$ cat config.mk
export PLATFORM = ihp-sg13g2
export DESIGN_NAME = spi_cs_transaction_ctrl_flat
export DESIGN_NICKNAME = d
export VERILOG_FILES = /design/src/rtl/spi_cs_transaction_ctrl_if.sv /design/src/rtl/spi_cs_transaction_ctrl.sv /design/src/flat_wrapper.sv
export SDC_FILE = /design/constraint.sdc
export NUM_CORES = 1
export LEC_CHECK = 0
export BUFFER_PORTS_ARGS = -buffer_cell sg13g2_buf_2
export CAP_MARGIN = 10
export CORE_ASPECT_RATIO = 0.9
export CORE_MARGIN = 22
export CORE_UTILIZATION = 35
export DETAILED_ROUTE_END_ITERATION = 6
export PLACE_DENSITY = 0.6
export RECOVER_POWER = 50
export SLEW_MARGIN = 20
export SYNTH_ARGS = -nofsm -noshare
export SYNTH_HDL_FRONTEND = slang
export SYNTH_SLANG_ARGS = --single-unit
$ cat constraint.sdc
create_clock -name i_Clk -period 1.15 [get_ports i_Clk]
set_input_delay 0.345 -clock i_Clk [delete_from_list [all_inputs] [get_ports i_Clk]]
set_output_delay 0.345 -clock i_Clk [all_outputs]
set_load 0.005 [all_outputs]
$ cat src/rtl/spi_cs_transaction_ctrl_if.sv
// Handshake bundle for the CS transaction sequencer: user-side byte stream plus
// the byte-level SPI_Master TX/RX handshake and the pad chip select.
interface spi_cs_transaction_ctrl_if #(
   parameter int CNT_W = 2
);
   logic [CNT_W-1:0] i_TX_Count;
   logic [7:0]       i_TX_Byte;
   logic             i_TX_DV;
   logic             o_TX_Ready;
   logic [CNT_W-1:0] o_RX_Count;
   logic             o_RX_DV;
   logic [7:0]       o_RX_Byte;
   logic             o_CS_n;
   logic [7:0]       o_M_TX_Byte;
   logic             o_M_TX_DV;
   logic             i_M_TX_Ready;
   logic             i_M_RX_DV;
   logic [7:0]       i_M_RX_Byte;

   modport slave (
      input  i_TX_Count, i_TX_Byte, i_TX_DV, i_M_TX_Ready, i_M_RX_DV, i_M_RX_Byte,
      output o_TX_Ready, o_RX_Count, o_RX_DV, o_RX_Byte, o_CS_n, o_M_TX_Byte, o_M_TX_DV
   );

   modport master (
      output i_TX_Count, i_TX_Byte, i_TX_DV, i_M_TX_Ready, i_M_RX_DV, i_M_RX_Byte,
      input  o_TX_Ready, o_RX_Count, o_RX_DV, o_RX_Byte, o_CS_n, o_M_TX_Byte, o_M_TX_DV
   );
endinterface

$ cat src/rtl/spi_cs_transaction_ctrl.sv
// Chip-select transaction sequencer in front of a byte-level SPI_Master: frames
// multi-byte transfers with programmable CS lead, lag and inactive timing.
module spi_cs_transaction_ctrl #(
   parameter int MAX_BYTES_PER_CS = 2,
   parameter int CS_LEAD_CLKS     = 1,
   parameter int CS_LAG_CLKS      = 1,
   parameter int CS_INACTIVE_CLKS = 1,
   parameter int CNT_W            = $clog2(MAX_BYTES_PER_CS + 1)
) (
   input logic                      i_Clk,
   input logic                      i_Rst_L,
   spi_cs_transaction_ctrl_if.slave bus
);

   // One timer serves the lead, lag and inactive phases, so it is sized for the longest.
   localparam int LL_MAX  = (CS_LEAD_CLKS > CS_LAG_CLKS) ? CS_LEAD_CLKS : CS_LAG_CLKS;
   localparam int TMR_MAX = (LL_MAX > CS_INACTIVE_CLKS) ? LL_MAX : CS_INACTIVE_CLKS;
   localparam int TMR_W   = (TMR_MAX > 1) ? $clog2(TMR_MAX) : 1;

   localparam logic [TMR_W-1:0] LEAD_LAST  = TMR_W'(CS_LEAD_CLKS - 1);
   localparam logic [TMR_W-1:0] LAG_LAST   = TMR_W'(CS_LAG_CLKS - 1);
   localparam logic [TMR_W-1:0] INACT_LAST = TMR_W'(CS_INACTIVE_CLKS - 1);
   localparam logic [TMR_W-1:0] TMR_ONE    = TMR_W'(1);
   localparam logic [CNT_W-1:0] MAX_CNT    = CNT_W'(MAX_BYTES_PER_CS);
   localparam logic [CNT_W-1:0] CNT_ONE    = CNT_W'(1);

   typedef enum logic [2:0] {
      IDLE,
      LEAD,
      ISSUE,
      WAIT_RX,
      NEXT,
      LAG,
      INACTIVE
   } state_t;

   state_t           state_q, state_d;
   logic [TMR_W-1:0] tmr_q, tmr_d;
   logic [CNT_W-1:0] remaining_q, remaining_d;
   logic [CNT_W-1:0] rx_idx_q, rx_idx_d;
   logic             cs_n_q, cs_n_d;
   logic             tx_ready_q, tx_ready_d;
   logic             m_tx_dv_q, m_tx_dv_d;
   logic [7:0]       m_tx_byte_q, m_tx_byte_d;
   logic             rx_dv_q, rx_dv_d;
   logic [7:0]       rx_byte_q, rx_byte_d;
   logic [CNT_W-1:0] rx_count_q, rx_count_d;

   always_comb begin
      state_d     = state_q;
      tmr_d       = tmr_q;
      remaining_d = remaining_q;
      rx_idx_d    = rx_idx_q;
      cs_n_d      = cs_n_q;
      tx_ready_d  = tx_ready_q;
      m_tx_dv_d   = 1'b0;
      m_tx_byte_d = m_tx_byte_q;
      rx_dv_d     = 1'b0;
      rx_byte_d   = rx_byte_q;
      rx_count_d  = rx_count_q;

      case (state_q)
         IDLE: begin
            if (bus.i_TX_DV && (bus.i_TX_Count != '0)) begin
               m_tx_byte_d = bus.i_TX_Byte;
               remaining_d = (bus.i_TX_Count > MAX_CNT) ? MAX_CNT : bus.i_TX_Count;
               rx_idx_d    = '0;
               tmr_d       = '0;
               cs_n_d      = 1'b0;
               tx_ready_d  = 1'b0;
               state_d     = LEAD;
            end
         end
         LEAD: begin
            if (tmr_q == LEAD_LAST) begin
               tmr_d   = '0;
               state_d = ISSUE;
            end else begin
               tmr_d = tmr_q + TMR_ONE;
            end
         end
         ISSUE: begin
            if (bus.i_M_TX_Ready) begin
               m_tx_dv_d = 1'b1;
               state_d   = WAIT_RX;
            end
         end
         // The received byte is tagged with the index it had before the increment.
         WAIT_RX: begin
            if (bus.i_M_RX_DV) begin
               rx_byte_d   = bus.i_M_RX_Byte;
               rx_count_d  = rx_idx_q;
               rx_dv_d     = 1'b1;
               rx_idx_d    = rx_idx_q + CNT_ONE;
               remaining_d = remaining_q - CNT_ONE;
               if (remaining_q > CNT_ONE) begin
                  tx_ready_d = 1'b1;
                  state_d    = NEXT;
               end else begin
                  tmr_d   = '0;
                  state_d = LAG;
               end
            end
         end
         NEXT: begin
            if (bus.i_TX_DV) begin
               m_tx_byte_d = bus.i_TX_Byte;
               tx_ready_d  = 1'b0;
               state_d     = ISSUE;
            end
         end
         LAG: begin
            if (tmr_q == LAG_LAST) begin
               tmr_d   = '0;
               cs_n_d  = 1'b1;
               state_d = INACTIVE;
            end else begin
               tmr_d = tmr_q + TMR_ONE;
            end
         end
         INACTIVE: begin
            if (tmr_q == INACT_LAST) begin
               tmr_d      = '0;
               tx_ready_d = 1'b1;
               state_d    = IDLE;
            end else begin
               tmr_d = tmr_q + TMR_ONE;
            end
         end
         default: begin
            state_d = IDLE;
         end
      endcase
   end

   always_ff @(posedge i_Clk or negedge i_Rst_L) begin
      if (!i_Rst_L) begin
         state_q     <= IDLE;
         tmr_q       <= '0;
         remaining_q <= '0;
         rx_idx_q    <= '0;
         cs_n_q      <= 1'b1;
         tx_ready_q  <= 1'b1;
         m_tx_dv_q   <= 1'b0;
         m_tx_byte_q <= '0;
         rx_dv_q     <= 1'b0;
         rx_byte_q   <= '0;
         rx_count_q  <= '0;
      end else begin
         state_q     <= state_d;
         tmr_q       <= tmr_d;
         remaining_q <= remaining_d;
         rx_idx_q    <= rx_idx_d;
         cs_n_q      <= cs_n_d;
         tx_ready_q  <= tx_ready_d;
         m_tx_dv_q   <= m_tx_dv_d;
         m_tx_byte_q <= m_tx_byte_d;
         rx_dv_q     <= rx_dv_d;
         rx_byte_q   <= rx_byte_d;
         rx_count_q  <= rx_count_d;
      end
   end

   assign bus.o_CS_n      = cs_n_q;
   assign bus.o_TX_Ready  = tx_ready_q;
   assign bus.o_M_TX_DV   = m_tx_dv_q;
   assign bus.o_M_TX_Byte = m_tx_byte_q;
   assign bus.o_RX_DV     = rx_dv_q;
   assign bus.o_RX_Byte   = rx_byte_q;
   assign bus.o_RX_Count  = rx_count_q;

endmodule

$ cat src/flat_wrapper.sv
// flat-port wrapper written by rule: the top's interface ports become plain ports
module spi_cs_transaction_ctrl_flat 
#(
   parameter int MAX_BYTES_PER_CS = 2,
   parameter int CS_LEAD_CLKS     = 1,
   parameter int CS_LAG_CLKS      = 1,
   parameter int CS_INACTIVE_CLKS = 1,
   parameter int CNT_W            = $clog2(MAX_BYTES_PER_CS + 1)
)
  (i_Clk, i_Rst_L, bus_i_TX_Count, bus_i_TX_Byte, bus_i_TX_DV, bus_i_M_TX_Ready, bus_i_M_RX_DV, bus_i_M_RX_Byte, bus_o_TX_Ready, bus_o_RX_Count, bus_o_RX_DV, bus_o_RX_Byte, bus_o_CS_n, bus_o_M_TX_Byte, bus_o_M_TX_DV);
  spi_cs_transaction_ctrl_if #(.CNT_W(CNT_W)) bus_i ();
  input logic i_Clk;
  input logic i_Rst_L;
  input wire logic [$bits(bus_i.i_TX_Count)-1:0] bus_i_TX_Count;
  input wire logic [$bits(bus_i.i_TX_Byte)-1:0] bus_i_TX_Byte;
  input wire logic [$bits(bus_i.i_TX_DV)-1:0] bus_i_TX_DV;
  input wire logic [$bits(bus_i.i_M_TX_Ready)-1:0] bus_i_M_TX_Ready;
  input wire logic [$bits(bus_i.i_M_RX_DV)-1:0] bus_i_M_RX_DV;
  input wire logic [$bits(bus_i.i_M_RX_Byte)-1:0] bus_i_M_RX_Byte;
  output wire logic [$bits(bus_i.o_TX_Ready)-1:0] bus_o_TX_Ready;
  output wire logic [$bits(bus_i.o_RX_Count)-1:0] bus_o_RX_Count;
  output wire logic [$bits(bus_i.o_RX_DV)-1:0] bus_o_RX_DV;
  output wire logic [$bits(bus_i.o_RX_Byte)-1:0] bus_o_RX_Byte;
  output wire logic [$bits(bus_i.o_CS_n)-1:0] bus_o_CS_n;
  output wire logic [$bits(bus_i.o_M_TX_Byte)-1:0] bus_o_M_TX_Byte;
  output wire logic [$bits(bus_i.o_M_TX_DV)-1:0] bus_o_M_TX_DV;
  assign bus_i.i_TX_Count = bus_i_TX_Count;
  assign bus_i.i_TX_Byte = bus_i_TX_Byte;
  assign bus_i.i_TX_DV = bus_i_TX_DV;
  assign bus_i.i_M_TX_Ready = bus_i_M_TX_Ready;
  assign bus_i.i_M_RX_DV = bus_i_M_RX_DV;
  assign bus_i.i_M_RX_Byte = bus_i_M_RX_Byte;
  assign bus_o_TX_Ready = bus_i.o_TX_Ready;
  assign bus_o_RX_Count = bus_i.o_RX_Count;
  assign bus_o_RX_DV = bus_i.o_RX_DV;
  assign bus_o_RX_Byte = bus_i.o_RX_Byte;
  assign bus_o_CS_n = bus_i.o_CS_n;
  assign bus_o_M_TX_Byte = bus_i.o_M_TX_Byte;
  assign bus_o_M_TX_DV = bus_i.o_M_TX_DV;
  spi_cs_transaction_ctrl #(.MAX_BYTES_PER_CS(MAX_BYTES_PER_CS), .CS_LEAD_CLKS(CS_LEAD_CLKS), .CS_LAG_CLKS(CS_LAG_CLKS), .CS_INACTIVE_CLKS(CS_INACTIVE_CLKS), .CNT_W(CNT_W)) u_core (.i_Clk(i_Clk), .i_Rst_L(i_Rst_L), .bus(bus_i));
endmodule
$ cat ihp-sg13g2_excerpts/config.mk
# Excerpt of ihp-sg13g2/config.mk
# A value set with ?= is a default, which the design's own settings replace.
export DONT_USE_CELLS += \
sg13g2_lgcp_1 \
sg13g2_sighold \
sg13g2_slgcp_1 \
sg13g2_dfrbp_2
export MIN_ROUTING_LAYER    ?= Metal2
export MAX_ROUTING_LAYER    ?= Metal5
$ cat ihp-sg13g2_excerpts/tech.lef
# Excerpt of ihp-sg13g2/lef/sg13g2_tech.lef
LAYER Metal1
  TYPE ROUTING ;
  DIRECTION HORIZONTAL ;
  PITCH 0.42 ;
  WIDTH 0.16 ;
END Metal1
LAYER Metal2
  TYPE ROUTING ;
  DIRECTION VERTICAL ;
  PITCH 0.48 ;
  WIDTH 0.20 ;
END Metal2
LAYER Metal3
  TYPE ROUTING ;
  DIRECTION HORIZONTAL ;
  PITCH 0.42 ;
  WIDTH 0.20 ;
END Metal3
LAYER Metal4
  TYPE ROUTING ;
  DIRECTION VERTICAL ;
  PITCH 0.48 ;
  WIDTH 0.20 ;
END Metal4
LAYER Metal5
  TYPE ROUTING ;
  DIRECTION HORIZONTAL ;
  PITCH 0.42 ;
  WIDTH 0.20 ;
END Metal5
# Excerpt of ihp-sg13g2/lef/sg13g2_stdcell.lef
SITE CoreSite
  CLASS CORE ;
  SIZE 0.48 BY 3.78 ;
END CoreSite
$ cat ihp-sg13g2_excerpts/setRC.tcl
# Excerpt of ihp-sg13g2/setRC.tcl
# Resistance in kohm and capacitance in pF, per um of wire. Final timing uses extracted values instead.
set_layer_rc -layer Metal2 -resistance 2.53519E-03 -capacitance 1.69121E-04
set_layer_rc -layer Metal3 -resistance 1.54329E-03 -capacitance 1.82832E-04
set_layer_rc -layer Metal4 -resistance 6.31424E-04 -capacitance 1.66454E-04
set_layer_rc -layer Metal5 -resistance 6.84051E-04 -capacitance 8.57431E-05
set_wire_rc -signal -resistance 2.07259E-03 -capacitance 1.73072E-04
set_wire_rc -clock -resistance 2.48603E-03 -capacitance 1.44812E-04
$ cat ihp-sg13g2_excerpts/cells.lib
/* An excerpt, not the whole library; the values are those that the flow read. Cells: for some kinds
   of gate, the type with the most instances after synthesis of the first run. It also covers part
   of the worst setup path after synthesis of the first run. Delay tables are given for some arcs of
   that path, cut to the rows and columns near its slews and loads. Of an arc's conditions, only
   those that set its delay on the path are kept. Other cells, attributes and tables are omitted. */
/* ihp-sg13g2/lib/sg13g2_stdcell_typ_1p20V_25C.lib */
library (sg13g2_stdcell_typ_1p20V_25C) {
  delay_model : table_lookup;
  capacitive_load_unit (1,pf);
  leakage_power_unit : "1pW";
  time_unit : "1ns";
  voltage_unit : "1V";
  input_threshold_pct_fall : 50;
  input_threshold_pct_rise : 50;
  nom_temperature : 25;
  nom_voltage : 1.2;
  output_threshold_pct_fall : 50;
  output_threshold_pct_rise : 50;
  slew_lower_threshold_pct_fall : 20;
  slew_lower_threshold_pct_rise : 20;
  slew_upper_threshold_pct_fall : 80;
  slew_upper_threshold_pct_rise : 80;
  operating_conditions (sg13g2_stdcell_typ_1p20V_25C) {
    process : 1;
    temperature : 25;
    voltage : 1.2;
  }
  lu_table_template (TIMING_DELAY_7x7ds1) {
    variable_1 : input_net_transition;
    variable_2 : total_output_net_capacitance;
  }
  cell (sg13g2_dfrbpq_1) {
    area : 48.9888;
    cell_leakage_power : 510.516;
    pin (Q) {
      direction : "output";
      function : "IQ";
    }
    pin (CLK) {
      direction : "input";
      capacitance : 0.00276968;
    }
    pin (D) {
      direction : "input";
      capacitance : 0.00141962;
    }
    pin (RESET_B) {
      direction : "input";
      capacitance : 0.00508666;
    }
    ff (IQ,IQN) {
      clear : "RESET_B'";
      clocked_on : "CLK";
      next_state : "D";
    }
  }
  cell (sg13g2_mux2_1) {
    area : 18.144;
    cell_leakage_power : 246.339;
    pin (X) {
      direction : "output";
      function : "(!S*A0)+(S*A1)";
      timing () {
        related_pin : "S";
        timing_sense : negative_unate;
        timing_type : combinational;
        when : "(A0 * !A1)";
        cell_fall (TIMING_DELAY_7x7ds1) {
          index_1 ("0.174, 0.3294");
          index_2 ("0.001, 0.0234, 0.039");
          values ( \
            "0.193266, 0.259153, 0.295551", \
            "0.223782, 0.289763, 0.326061" \
          );
        }
      }
    }
    pin (A0) {
      direction : "input";
      capacitance : 0.00278055;
    }
    pin (A1) {
      direction : "input";
      capacitance : 0.00288461;
    }
    pin (S) {
      direction : "input";
      capacitance : 0.00505031;
    }
  }
  cell (sg13g2_nand2b_2) {
    area : 14.5152;
    pin (Y) {
      direction : "output";
      function : "!(!A_N*B)";
      timing () {
        related_pin : "B";
        timing_sense : negative_unate;
        timing_type : combinational;
        cell_fall (TIMING_DELAY_7x7ds1) {
          index_1 ("0.0186, 0.0966");
          index_2 ("0.001, 0.0468");
          values ( \
            "0.0274965, 0.129096", \
            "0.0485484, 0.170376" \
          );
        }
      }
    }
    pin (A_N) {
      direction : "input";
      capacitance : 0.00219968;
    }
    pin (B) {
      direction : "input";
      capacitance : 0.00561566;
    }
  }
  cell (sg13g2_nor3_2) {
    area : 16.3296;
    pin (Y) {
      direction : "output";
      function : "!(A+B+C)";
      timing () {
        related_pin : "C";
        timing_sense : negative_unate;
        timing_type : combinational;
        cell_rise (TIMING_DELAY_7x7ds1) {
          index_1 ("0.0186, 0.0966");
          index_2 ("0.001, 0.0468, 0.078");
          values ( \
            "0.0462979, 0.253526, 0.390759", \
            "0.0695274, 0.282839, 0.420789" \
          );
        }
      }
    }
    pin (A) {
      direction : "input";
      capacitance : 0.00575969;
    }
    pin (B) {
      direction : "input";
      capacitance : 0.0057518;
    }
    pin (C) {
      direction : "input";
      capacitance : 0.00557185;
    }
  }
  cell (sg13g2_o21ai_1) {
    area : 9.072;
    cell_leakage_power : 126.64;
    pin (Y) {
      direction : "output";
      function : "!((A1+A2)*B1)";
    }
    pin (A1) {
      direction : "input";
      capacitance : 0.00337155;
    }
    pin (A2) {
      direction : "input";
      capacitance : 0.0033406;
    }
    pin (B1) {
      direction : "input";
      capacitance : 0.00320963;
    }
  }
}
; ---- Word-level counts from Yosys, hierarchy flattened
; Cells that the tools add are included.
; Widths: inputs -> output; s select.
[word_totals]
ff_bits = 30
out_inout_bits = 22
elab_cells = 81
[op_classes]
n_addsub = 3
magnitude_cmp = 2
eq_ne = 15
n_mux = 34
n_reduce_logical = 16
[op_table]
columns = operator, n
row1 = $mux 3, 7
row2 = $pmux 3 s7, 1
row3 = $mux 8, 2
row4 = $pmux 8 s2, 1
row5 = $ne 2x2->1 const B, 7
row6 = $mux 1, 13
row7 = $mux 2, 5
row8 = $eq 3x3->1 const B, 3
row9 = $reduce_and 3->1, 3
row10 = $pmux 2 s2, 2
row11 = $reduce_bool 2->1, 4
row12 = $reduce_and 7->1, 1
row13 = $eq 3x2->1 const B, 2
row14 = $reduce_and 6->1, 1
row15 = $ne 2x1->1 const B, 2
row16 = $pmux 1 s4, 1
row17 = $reduce_and 4->1, 1
row18 = $reduce_bool 4->1, 1
row19 = $eq 3x1->1 const B, 1
row20 = $logic_not 3->1, 1
row21 = $pmux 1 s3, 1
row22 = $reduce_bool 3->1, 1
row23 = $reduce_or 3->1, 1
row24 = $add 2x1->2 const B, 1
row25 = other kinds (7), 7

; ---- Depth between registers and ports, before layout
; Gate-level depths: netlist of the first run.
[logic_depth]
depth_word = 4
ltp_mapped = 6
depth_no_buf = 5

; ---- Worst setup path before layout of the first run
; OpenSTA, ideal clock, no wires.
[synth_path]
path_kind = input -> register
start = in bus_i_TX_DV
end = reg u_core.m_tx_byte_q[0] (netlist: u_core.bus.o_M_TX_Byte[0])
t_arrival_ns = 0.878
t_required_ns = 1.028
path_slack_ns = 0.151
stages = 3
path_cell_list = nand2b_2 -> nor3_2 -> mux2_1
[synth_between]
elab_chain_len = 3
elab_cells_between_ends = 4
cone_classes = 2 x eq/ne / 2 x reduce/logical
[synth_rtl]
columns = item, line
row1 = from (decl), flat_wrapper.sv:16  ; input wire logic [$bits(bus_i.i_TX_DV)-1:0] bus_i_TX_DV;
row2 = $logic_and 1x1->1, spi_cs_transaction_ctrl.sv:64  ; if (bus.i_TX_DV && (bus.i_TX_Count != '0)) begin
row3 = $ne 2x1->1 (no line), n/a
row4 = $reduce_and 3->1 (no line) *, n/a
row5 = to (signal assigned), spi_cs_transaction_ctrl.sv:157  ; m_tx_byte_q <= m_tx_byte_d;
row6 = to (decl), spi_cs_transaction_ctrl.sv:44  ; logic [7:0] m_tx_byte_q, m_tx_byte_d;
; Mark *: on every way between the ends. The rest lies on a longest branch, timed or not.
; A chain may end at the register's enable or synchronous reset.

; ---- Final worst setup path of the first run
[layout_path]
start = reg u_core.state_q[1]
end = reg u_core.m_tx_byte_q[4] (netlist: u_core.bus.o_M_TX_Byte[4])
[layout_between]
elab_chain_len = 3
elab_cells_between_ends = 7
cone_classes = 3 x eq/ne / 1 x mux / 3 x reduce/logical
[layout_rtl]
columns = item, line
row1 = from (decl), spi_cs_transaction_ctrl.sv:37  ; state_t state_q, state_d;
row2 = from (signal assigned), spi_cs_transaction_ctrl.sv:150  ; state_q <= state_d;
row3 = $eq 3x3->1 or $logic_not 3->1 (tied branches), spi_cs_transaction_ctrl.sv:62  ; case (state_q)
row4 = "$ne 2x2->1 (no line), or another cell as far along", n/a
row5 = $reduce_and 3->1 (no line), n/a
; Several ways; a longest one is shown, not always the timed one.

; ---- Cells and area after synthesis of the first run, for the excerpt's cell types
[synth_cell_usage]
columns = cell_type, n, area_um2
row1 = dfrbpq_1, 29, 1420.7
row2 = mux2_1, 20, 362.9
row3 = o21ai_1, 8, 72.6
row4 = nor3_2, 1, 16.3
row5 = nand2b_2, 1, 14.5
row6 = types not in the excerpt (18), 44, 411.8
row7 = all cells, 103, 2298.8

; ---- Cell delays on the worst setup path before layout of the first run
; OpenSTA, ideal clock, no wires.
[synth_launch]
path_kind = input -> register
port_arrival_ns = 0.3450
[synth_path_arcs]
columns = cell_type, arc, edge_in_out, input_slew_ns, load_pF, cell_delay_ns
row1 = nand2b_2, B -> Y, rise -> fall, 0.0000, 0.0168, 0.0558
row2 = nor3_2, C -> Y, fall -> rise, 0.0648, 0.0438, 0.2569
row3 = mux2_1, S -> X, rise -> fall, 0.3038, 0.0014, 0.2200
[synth_path_end]
t_arrival_ns = 0.8777
t_required_ns = 1.0283
path_slack_ns = 0.1506

==> results of run 1 <==
==> cells in the mapped netlist, drive strengths merged <==
cell type	instances
a21o	1
nor2b	2
nand2b	5
mux2	20
nor3	4
and2	1
or2	1
nand4	1
buf	3
nand3	2
a22oi	1
nor2	5
inv	6
o21ai	8
a21oi	6
nor4	2
dfrbpq	29
nand2	6
==> registers in the layout, summed over array words and instances (netlist names) <==
register,flops
u_core.bus.o_RX_Byte,8
u_core.bus.o_TX_Ready,1
u_core.bus.o_RX_DV,1
u_core.bus.o_M_TX_Byte,8
u_core.bus.o_CS_n,1
u_core.state_q,3
u_core.rx_idx_q,2
u_core.bus.o_M_TX_DV,1
u_core.bus.o_RX_Count,2
u_core.remaining_q,2
==> stage by stage <==
step,setup slack (ns),std cells
after floorplan,0.151,103
final,0.193,168
after detailed placement,0.0666,156
after global placement,0.0801,156
after global routing,0.113,168
after CTS,0.170,168
==> where the power goes <==
group          switching [mW]  internal (mW)
registers               0.184           2.01
logic                   0.389          0.562
clock network           0.234          0.293
total                   0.807           2.86
==> worst register-to-register path: cells and delay by family (launching register included) <==
family,cells,stage delay [ns]
flops,1,0.23
simple gates,2,0.28
buf+inv,1,0.16
mux,1,0.17
==> kinds of logic (layout without fill, tap and decap cells) <==
logic type / Yosys count / in the layout / share of synthesized area (%)
AND/OR/NAND/NOR: 29 / 29 / 11.8
buffers and inverters: 9 / 74 / 4.03
multiplexers: 20 / 20 / 15.8
flip-flops: 29 / 29 / 61.8
AO/OA/AOI/OAI: 16 / 16 / 6.55
==> metal layers <==
metal   vias up  GRT usage [%]  part of all wire (%)
Metal1      510              -                     -
Metal2      387           10.9                    56
Metal3        2           6.28                    44
Metal4        0              0                  0.25
Metal5        -              0                     0
==> worst paths after layout <==
kind | startpoint | depth (start not counted) | end | slack (ns)
max in group asynchronous | i_Rst_L | 2 | u_core.bus.o_M_TX_Byte[3] | 0.41
hold / removal | bus_i_TX_DV | 2 | u_core.state_q[2] | 0.30
setup / recovery | u_core.state_q[1] | 4 | u_core.bus.o_M_TX_Byte[4] | 0.19
min in group asynchronous | i_Rst_L | 1 | u_core.remaining_q[1] | 0.46
hold reg to reg | u_core.bus.o_TX_Ready | 2 | u_core.bus.o_TX_Ready | 0.31
setup reg to reg | u_core.state_q[1] | 4 | u_core.bus.o_M_TX_Byte[4] | 0.19
==> final cells by class <==
| class | instances | share of cell area [%] |
|---|---|---|
| flip-flops and latches | 29 | 49.2 |
| clock inverters | 3 | 0.566 |
| repair buffers | 56 | 17.1 |
| clock buffers | 9 | 4.53 |
| inverters | 6 | 1.32 |
| multi-input cells | 65 | 27.2 |
==> impl_metrics.csv, run 1 <==
group,metric,value,unit
final_layout,final_area,2880,µm²
timing,setup_viol,0,
timing,hold_viol_final,0,
place,placed_area,2760,µm²
worst_setup_path,start_kind,"flop",
cts,clkTransAtPathRegs,0.04,ns
yosys,synth_top_area_share,61.8,%
worst_setup_path,end_kind,"flop",
cts,cts-root-buf,"buf_4",
route,wl_metal2,2430,µm
yosys,synth_area_leaders,"dfrbpq_1 62%, mux2_1 16%, o21ai_1 3.2%",
power,ir_worst_vdd,0.00720,V
timing,skew,0.00304,ns
cts,cts_resized,0,
yosys,synthCells,103,
cts,htreeDepth,3,
worst_setup_path,path_delay_family,"simple AND/OR/NAND/NOR gates",
min_path,hp-class,"in -> reg",
route,drtAntennaViolNets,0,
final_layout,fin_nets,190,
worst_setup_path,crit_chain,"nand2b_2 -> nor3_2 -> buf_4 -> mux2_1",
route,via_per_inst,5.35,
yosys,ys_ff_latch,29,
final_layout,final_cell_mix,"35 x buf_2, 29 x dfrbpq_1, 20 x mux2_1, 19 x buf_1, 10 x buf_4",
worst_setup_path,crit_type,"reg -> reg",
timing,worst_pin_slew,0.213,ns
worst_setup_path,crit_fanout,8,
place,dpl.hpwl,3570,µm
cts,clock_sinks,29,
yosys,yosysSeqAreaShare,61.8,%
yosys,synth_cell_type_count,23,
global_route,grt_pass1_vias,1007,
cts,postCtsHoldBufs,0,
final_layout,multi_input_comb_area,786,µm²
place,port_buffers,44,
final_layout,drive_gt1_share,29.8,%
route,routedWlPerCell,25.9,µm
global_route,gr-total-overflow,0,
worst_setup_path,crit_slowest_cell,"dfrbpq_1",
global_route,grt_max_degree,9,
timing,fin_tns_setup,0,ns
final_layout,antenna_cells,0,
cts,cts_tree,"built",
global_route,grt_usage,4.15,%
global_route,antenna_found_initial,0,
timing,drv_fanout,0,
timing,whs,0.299,ns
route,dr.first_iter.drc_count,47,
run_status,status,"finished clean",
final_layout,regArea,1420,µm²
route,route.metal4.wl,11,µm
floorplanning,nWellTaps,0,
yosys,ys_warn_count,1,
yosys,yosysTopAreaCell,"dfrbpq_1",
final_layout,num-fill-cells,385,
yosys,syn-cell-area,2300,µm²
worst_setup_path,cp.arrival,1.05,ns
floorplanning,ioPinCount,45,
floorplanning,die_x,129,µm
timing,relSlewSlack,91.5,%
cts,cts_buffers,9,
cts,clk_latency,0.21,ns
cts,clk_path_buf_depth,2,
power,p_leak,237,nW
worst_setup_path,critPathRequiredTime,1.25,ns
timing,drv_slew,0,
worst_setup_path,critPathBufInv,1,
route,dr.pass1.iters,4,
timing,rsz0062_at_grt,"false",
final_layout,area_growth,25.5,%
global_route,grt_pass1_wl,6680,µm
worst_setup_path,slowest_delay,0.23,ns
timing,fmax,1050,MHz
floorplanning,rows,20,
timing,layout_worst_path_cycle_share,83.2,%
floorplanning,core,6420,µm²
place,place.gp.congestion,0.493,
route,metal3_length,1900,µm
floorplanning,die-area,15600,µm²
yosys,synth_fp_nets,126,
power,p_per_area,1270,nW/µm²
route,vias,899,
final_layout,fin_util,44.9,%
run,cap_violations,0,
cts,postCtsSetupBuffers,0,
yosys,syn_area_per_cell,22.3,µm²
floorplanning,die_h,121,µm
floorplanning,initial_utilization,35.8,%
timing,fin_crit,0.957,ns
route,drc_errors,0,
final_layout,layout_commonest_cell,"buf_2",
power,power,3.67,mW
route,totalWireLength,4350,µm
No activity file was read; power rests on OpenSTA's default activity.
==> inputs of run 2 (changes only) <==
Settings changed: ABC_AREA set to 1, PLACE_DENSITY 0.6 to 0.61.
Clock period 1.15 ns to 0.8 ns, I/O delays scaled along.
==> run 2 against run 1 <==
  * The flow now finishes with violations (negative setup slack)
  * Maximum frequency grew 6.2%
  * Clock-buffer cell count increased by 4
  * Critical path type unchanged
  * Power is 70% higher
  * First-iteration DRC count decreased by 4.3%
  * Via count up 31%
  * Combinational power is 140% higher
  * Critical path depth grew 4
  * Clock power grew 59%
  * Cell area increased by 21%
  * Largest cell class unchanged
  * Setup slack got worse by 0.29 ns
  * Critical endpoint is now u_core.remaining_q[0]
  * Register-to-register slack got worse by 0.29 ns
  * Die area grew 6.1%
==> impl_metrics.csv, run 2 <==
group,metric,value,unit
cts,clock_sinks,29,
worst_setup_path,end_kind,"flop",
min_path,hp-class,"in -> reg",
yosys,yosys-top-cells-count,"37 x nand2_1, 29 x dfrbpq_1, 18 x inv_1, 10 x o21ai_1, 9 x mux2_1",
yosys,synth_area_leaders,"dfrbpq_1 56%, nand2_1 11%, mux2_1 6.5%",
worst_setup_path,cp.arrival,1.00,ns
global_route,grt_usage,4.33,%
timing,relSlewSlack,92.7,%
floorplanning,initial_utilization,35.5,%
timing,rsz0062_at_grt,"true",
route,drc_errors,0,
global_route,antenna_found_initial,0,
final_layout,antenna_cells,0,
floorplanning,die-area,16600,µm²
timing,setup_viol,25,
floorplanning,core,7090,µm²
route,dr.pass1.iters,4,
worst_setup_path,crit_fanout,4,
yosys,synth_top_area_share,56.4,%
route,via_per_inst,4.76,
final_layout,fin_nets,265,
timing,whs,0.191,ns
cts,cts_buffers,9,
route,drtAntennaViolNets,0,
floorplanning,die_x,133,µm
cts,cts-root-buf,"buf_4",
place,dpl.hpwl,3860,µm
power,internal_power,4.61,mW
place,place.gp.congestion,0.474,
run_status,status,"complete, but fails checks",
floorplanning,die_h,124,µm
timing,worst_pin_slew,0.183,ns
power,p_per_area,1790,nW/µm²
route,routedWlPerCell,20.2,µm
timing,layout_worst_path_cycle_share,113,%
yosys,yosysMostFrequentCell,"nand2_1",
route,totalWireLength,4990,µm
timing,fmax,1110,MHz
place,pre_cts_slack,-0.147,ns
place,dp.cells,220,
place,placed_area,3120,µm²
global_route,grt_max_degree,9,
timing,hold_viol_final,0,
yosys,synth_fp_nets,170,
final_layout,final_cell_mix,"47 x buf_2, 39 x buf_1, 27 x nand2_1, 26 x dfrbpq_1, 19 x inv_1",
cts,htreeDepth,3,
timing,drv_fanout,0,
yosys,yosysSeqAreaShare,56.4,%
power,clkPwrFrac,13.4,%
final_layout,fin_util,49.3,%
power,ir_worst_vdd,0.0425,V
final_layout,drive_gt1_share,38.9,%
global_route,grt_pass1_vias,1223,
yosys,synthCells,147,
power,p_leak,242,nW
run,cap_violations,0,
yosys,syn-cell-area,2520,µm²
final_layout,layout_commonest_cell,"buf_2",
timing,fin_tns_setup,-1.73,ns
final_layout,area_growth,38.7,%
power,pwr-share-comb,36.2,%
yosys,ys_ff_latch,29,
floorplanning,nWellTaps,0,
floorplanning,rows,21,
worst_setup_path,start_kind,"flop",
route,dr.first_iter.drc_count,45,
place,port_buffers,44,
yosys,yosysTopAreaCell,"dfrbpq_1",
global_route,gr-total-overflow,0,
power,switchingPower,1.63,mW
timing,fin_crit,0.901,ns
run_status,violations,"negative setup slack",
yosys,synth_cell_type_count,19,
power,p_sw_share,26.1,%
route,vias,1175,
yosys,yosys_most_used_dff,"dfrbpq_1",
cts,clk_latency,0.22,ns
timing,skew,0.00751,ns
yosys,syn_area_per_cell,17.1,µm²
global_route,grt_pass1_wl,7670,µm
final_layout,stdcell_count,247,
timing,fin_ws,-0.101,ns
worst_setup_path,critPathRequiredTime,0.90,ns
power,power,6.24,mW
power,seq_power_share,50.3,%
worst_setup_path,crit_type,"reg -> reg",
cts,cts_tree,"built",
floorplanning,ioPinCount,45,
yosys,ys_warn_count,1,
cts,clk_path_buf_depth,2,
final_layout,final_area,3490,µm²
timing,drv_slew,0,
cts,clkTransAtPathRegs,0.04,ns
## run 2: critical path, cell delays in order, from the launching register on
cell and delay (ns):
dfrbpq_2 0.20, buf_1 0.08, nand2_2 0.05, nor2_2 0.09, nand2b_1 0.11, nand3_1 0.07
buf_4 0.11, nand2_1 0.05, nand2_1 0.04
## run 2: routing by layer
| layer | part of all wire, % | global-route usage, % | routed length (µm) | vias to the layer above |
|---|---|---|---|---|
| Metal5 | 0 | 0 | 0 | - |
| Metal3 | 39 | 6.18 | 1940 | 6 |
| Metal4 | 0.42 | 0 | 21 | 0 |
| Metal2 | 61 | 11.8 | 3030 | 493 |
| Metal1 | - | - | - | 676 |
## run 2: final cells by class
type                    count  area, µm²
fillers                   439       3590
repair buffers             88        804
flip-flops and latches     29       1430
inverters                  18        102
clock inverters             3       16.3
multi-input cells          96        985
clock buffers              13        160
## run 2: cells by family after synthesis
| group | after synthesis | share of synthesized area (%) |
|---|---|---|
| flip-flops | 29 | 56.4 |
| XOR/XNOR | 3 | 1.73 |
| AND/OR/NAND/NOR | 72 | 23.8 |
| multiplexers | 9 | 6.48 |
| buffers and inverters | 22 | 7.28 |
| AO/OA/AOI/OAI | 12 | 4.32 |
## run 2: final timing paths
kind,endpoint,startpoint,slack (ns),cells after the start
min in group asynchronous,u_core.bus.o_CS_n,i_Rst_L,0.33,1
hold reg to reg,u_core.bus.o_M_TX_Byte[4],u_core.bus.o_M_TX_Byte[4],0.29,2
max in group asynchronous,u_core.bus.o_RX_Count[1],i_Rst_L,0.22,2
hold / removal,u_core.bus.o_M_TX_DV,bus_i_M_TX_Ready,0.19,2
setup reg to reg,u_core.remaining_q[0],u_core.state_q[1],-0.10,8
setup / recovery,u_core.remaining_q[0],u_core.state_q[1],-0.10,8
## run 2: what timing repair did
action	CTS	global route
setup buffers	6	7
cloned	0	0
endpoints found under the setup margin	27	28
resized for setup	11	15
pin swaps	4	16
hold buffers	0	0
## run 2: power groups by stage
| stage | Clock, mW | Combinational [mW] | Sequential, mW |
|---|---|---|---|
| after floorplan | 0 | 1.15 | 3.11 |
| after global placement | 0 | 1.87 | 3.16 |
| after detailed placement | 0 | 1.90 | 3.16 |
| after CTS | 0.862 | 2.11 | 3.15 |
| after global routing | 0.915 | 2.52 | 3.20 |
| final | 0.838 | 2.26 | 3.14 |
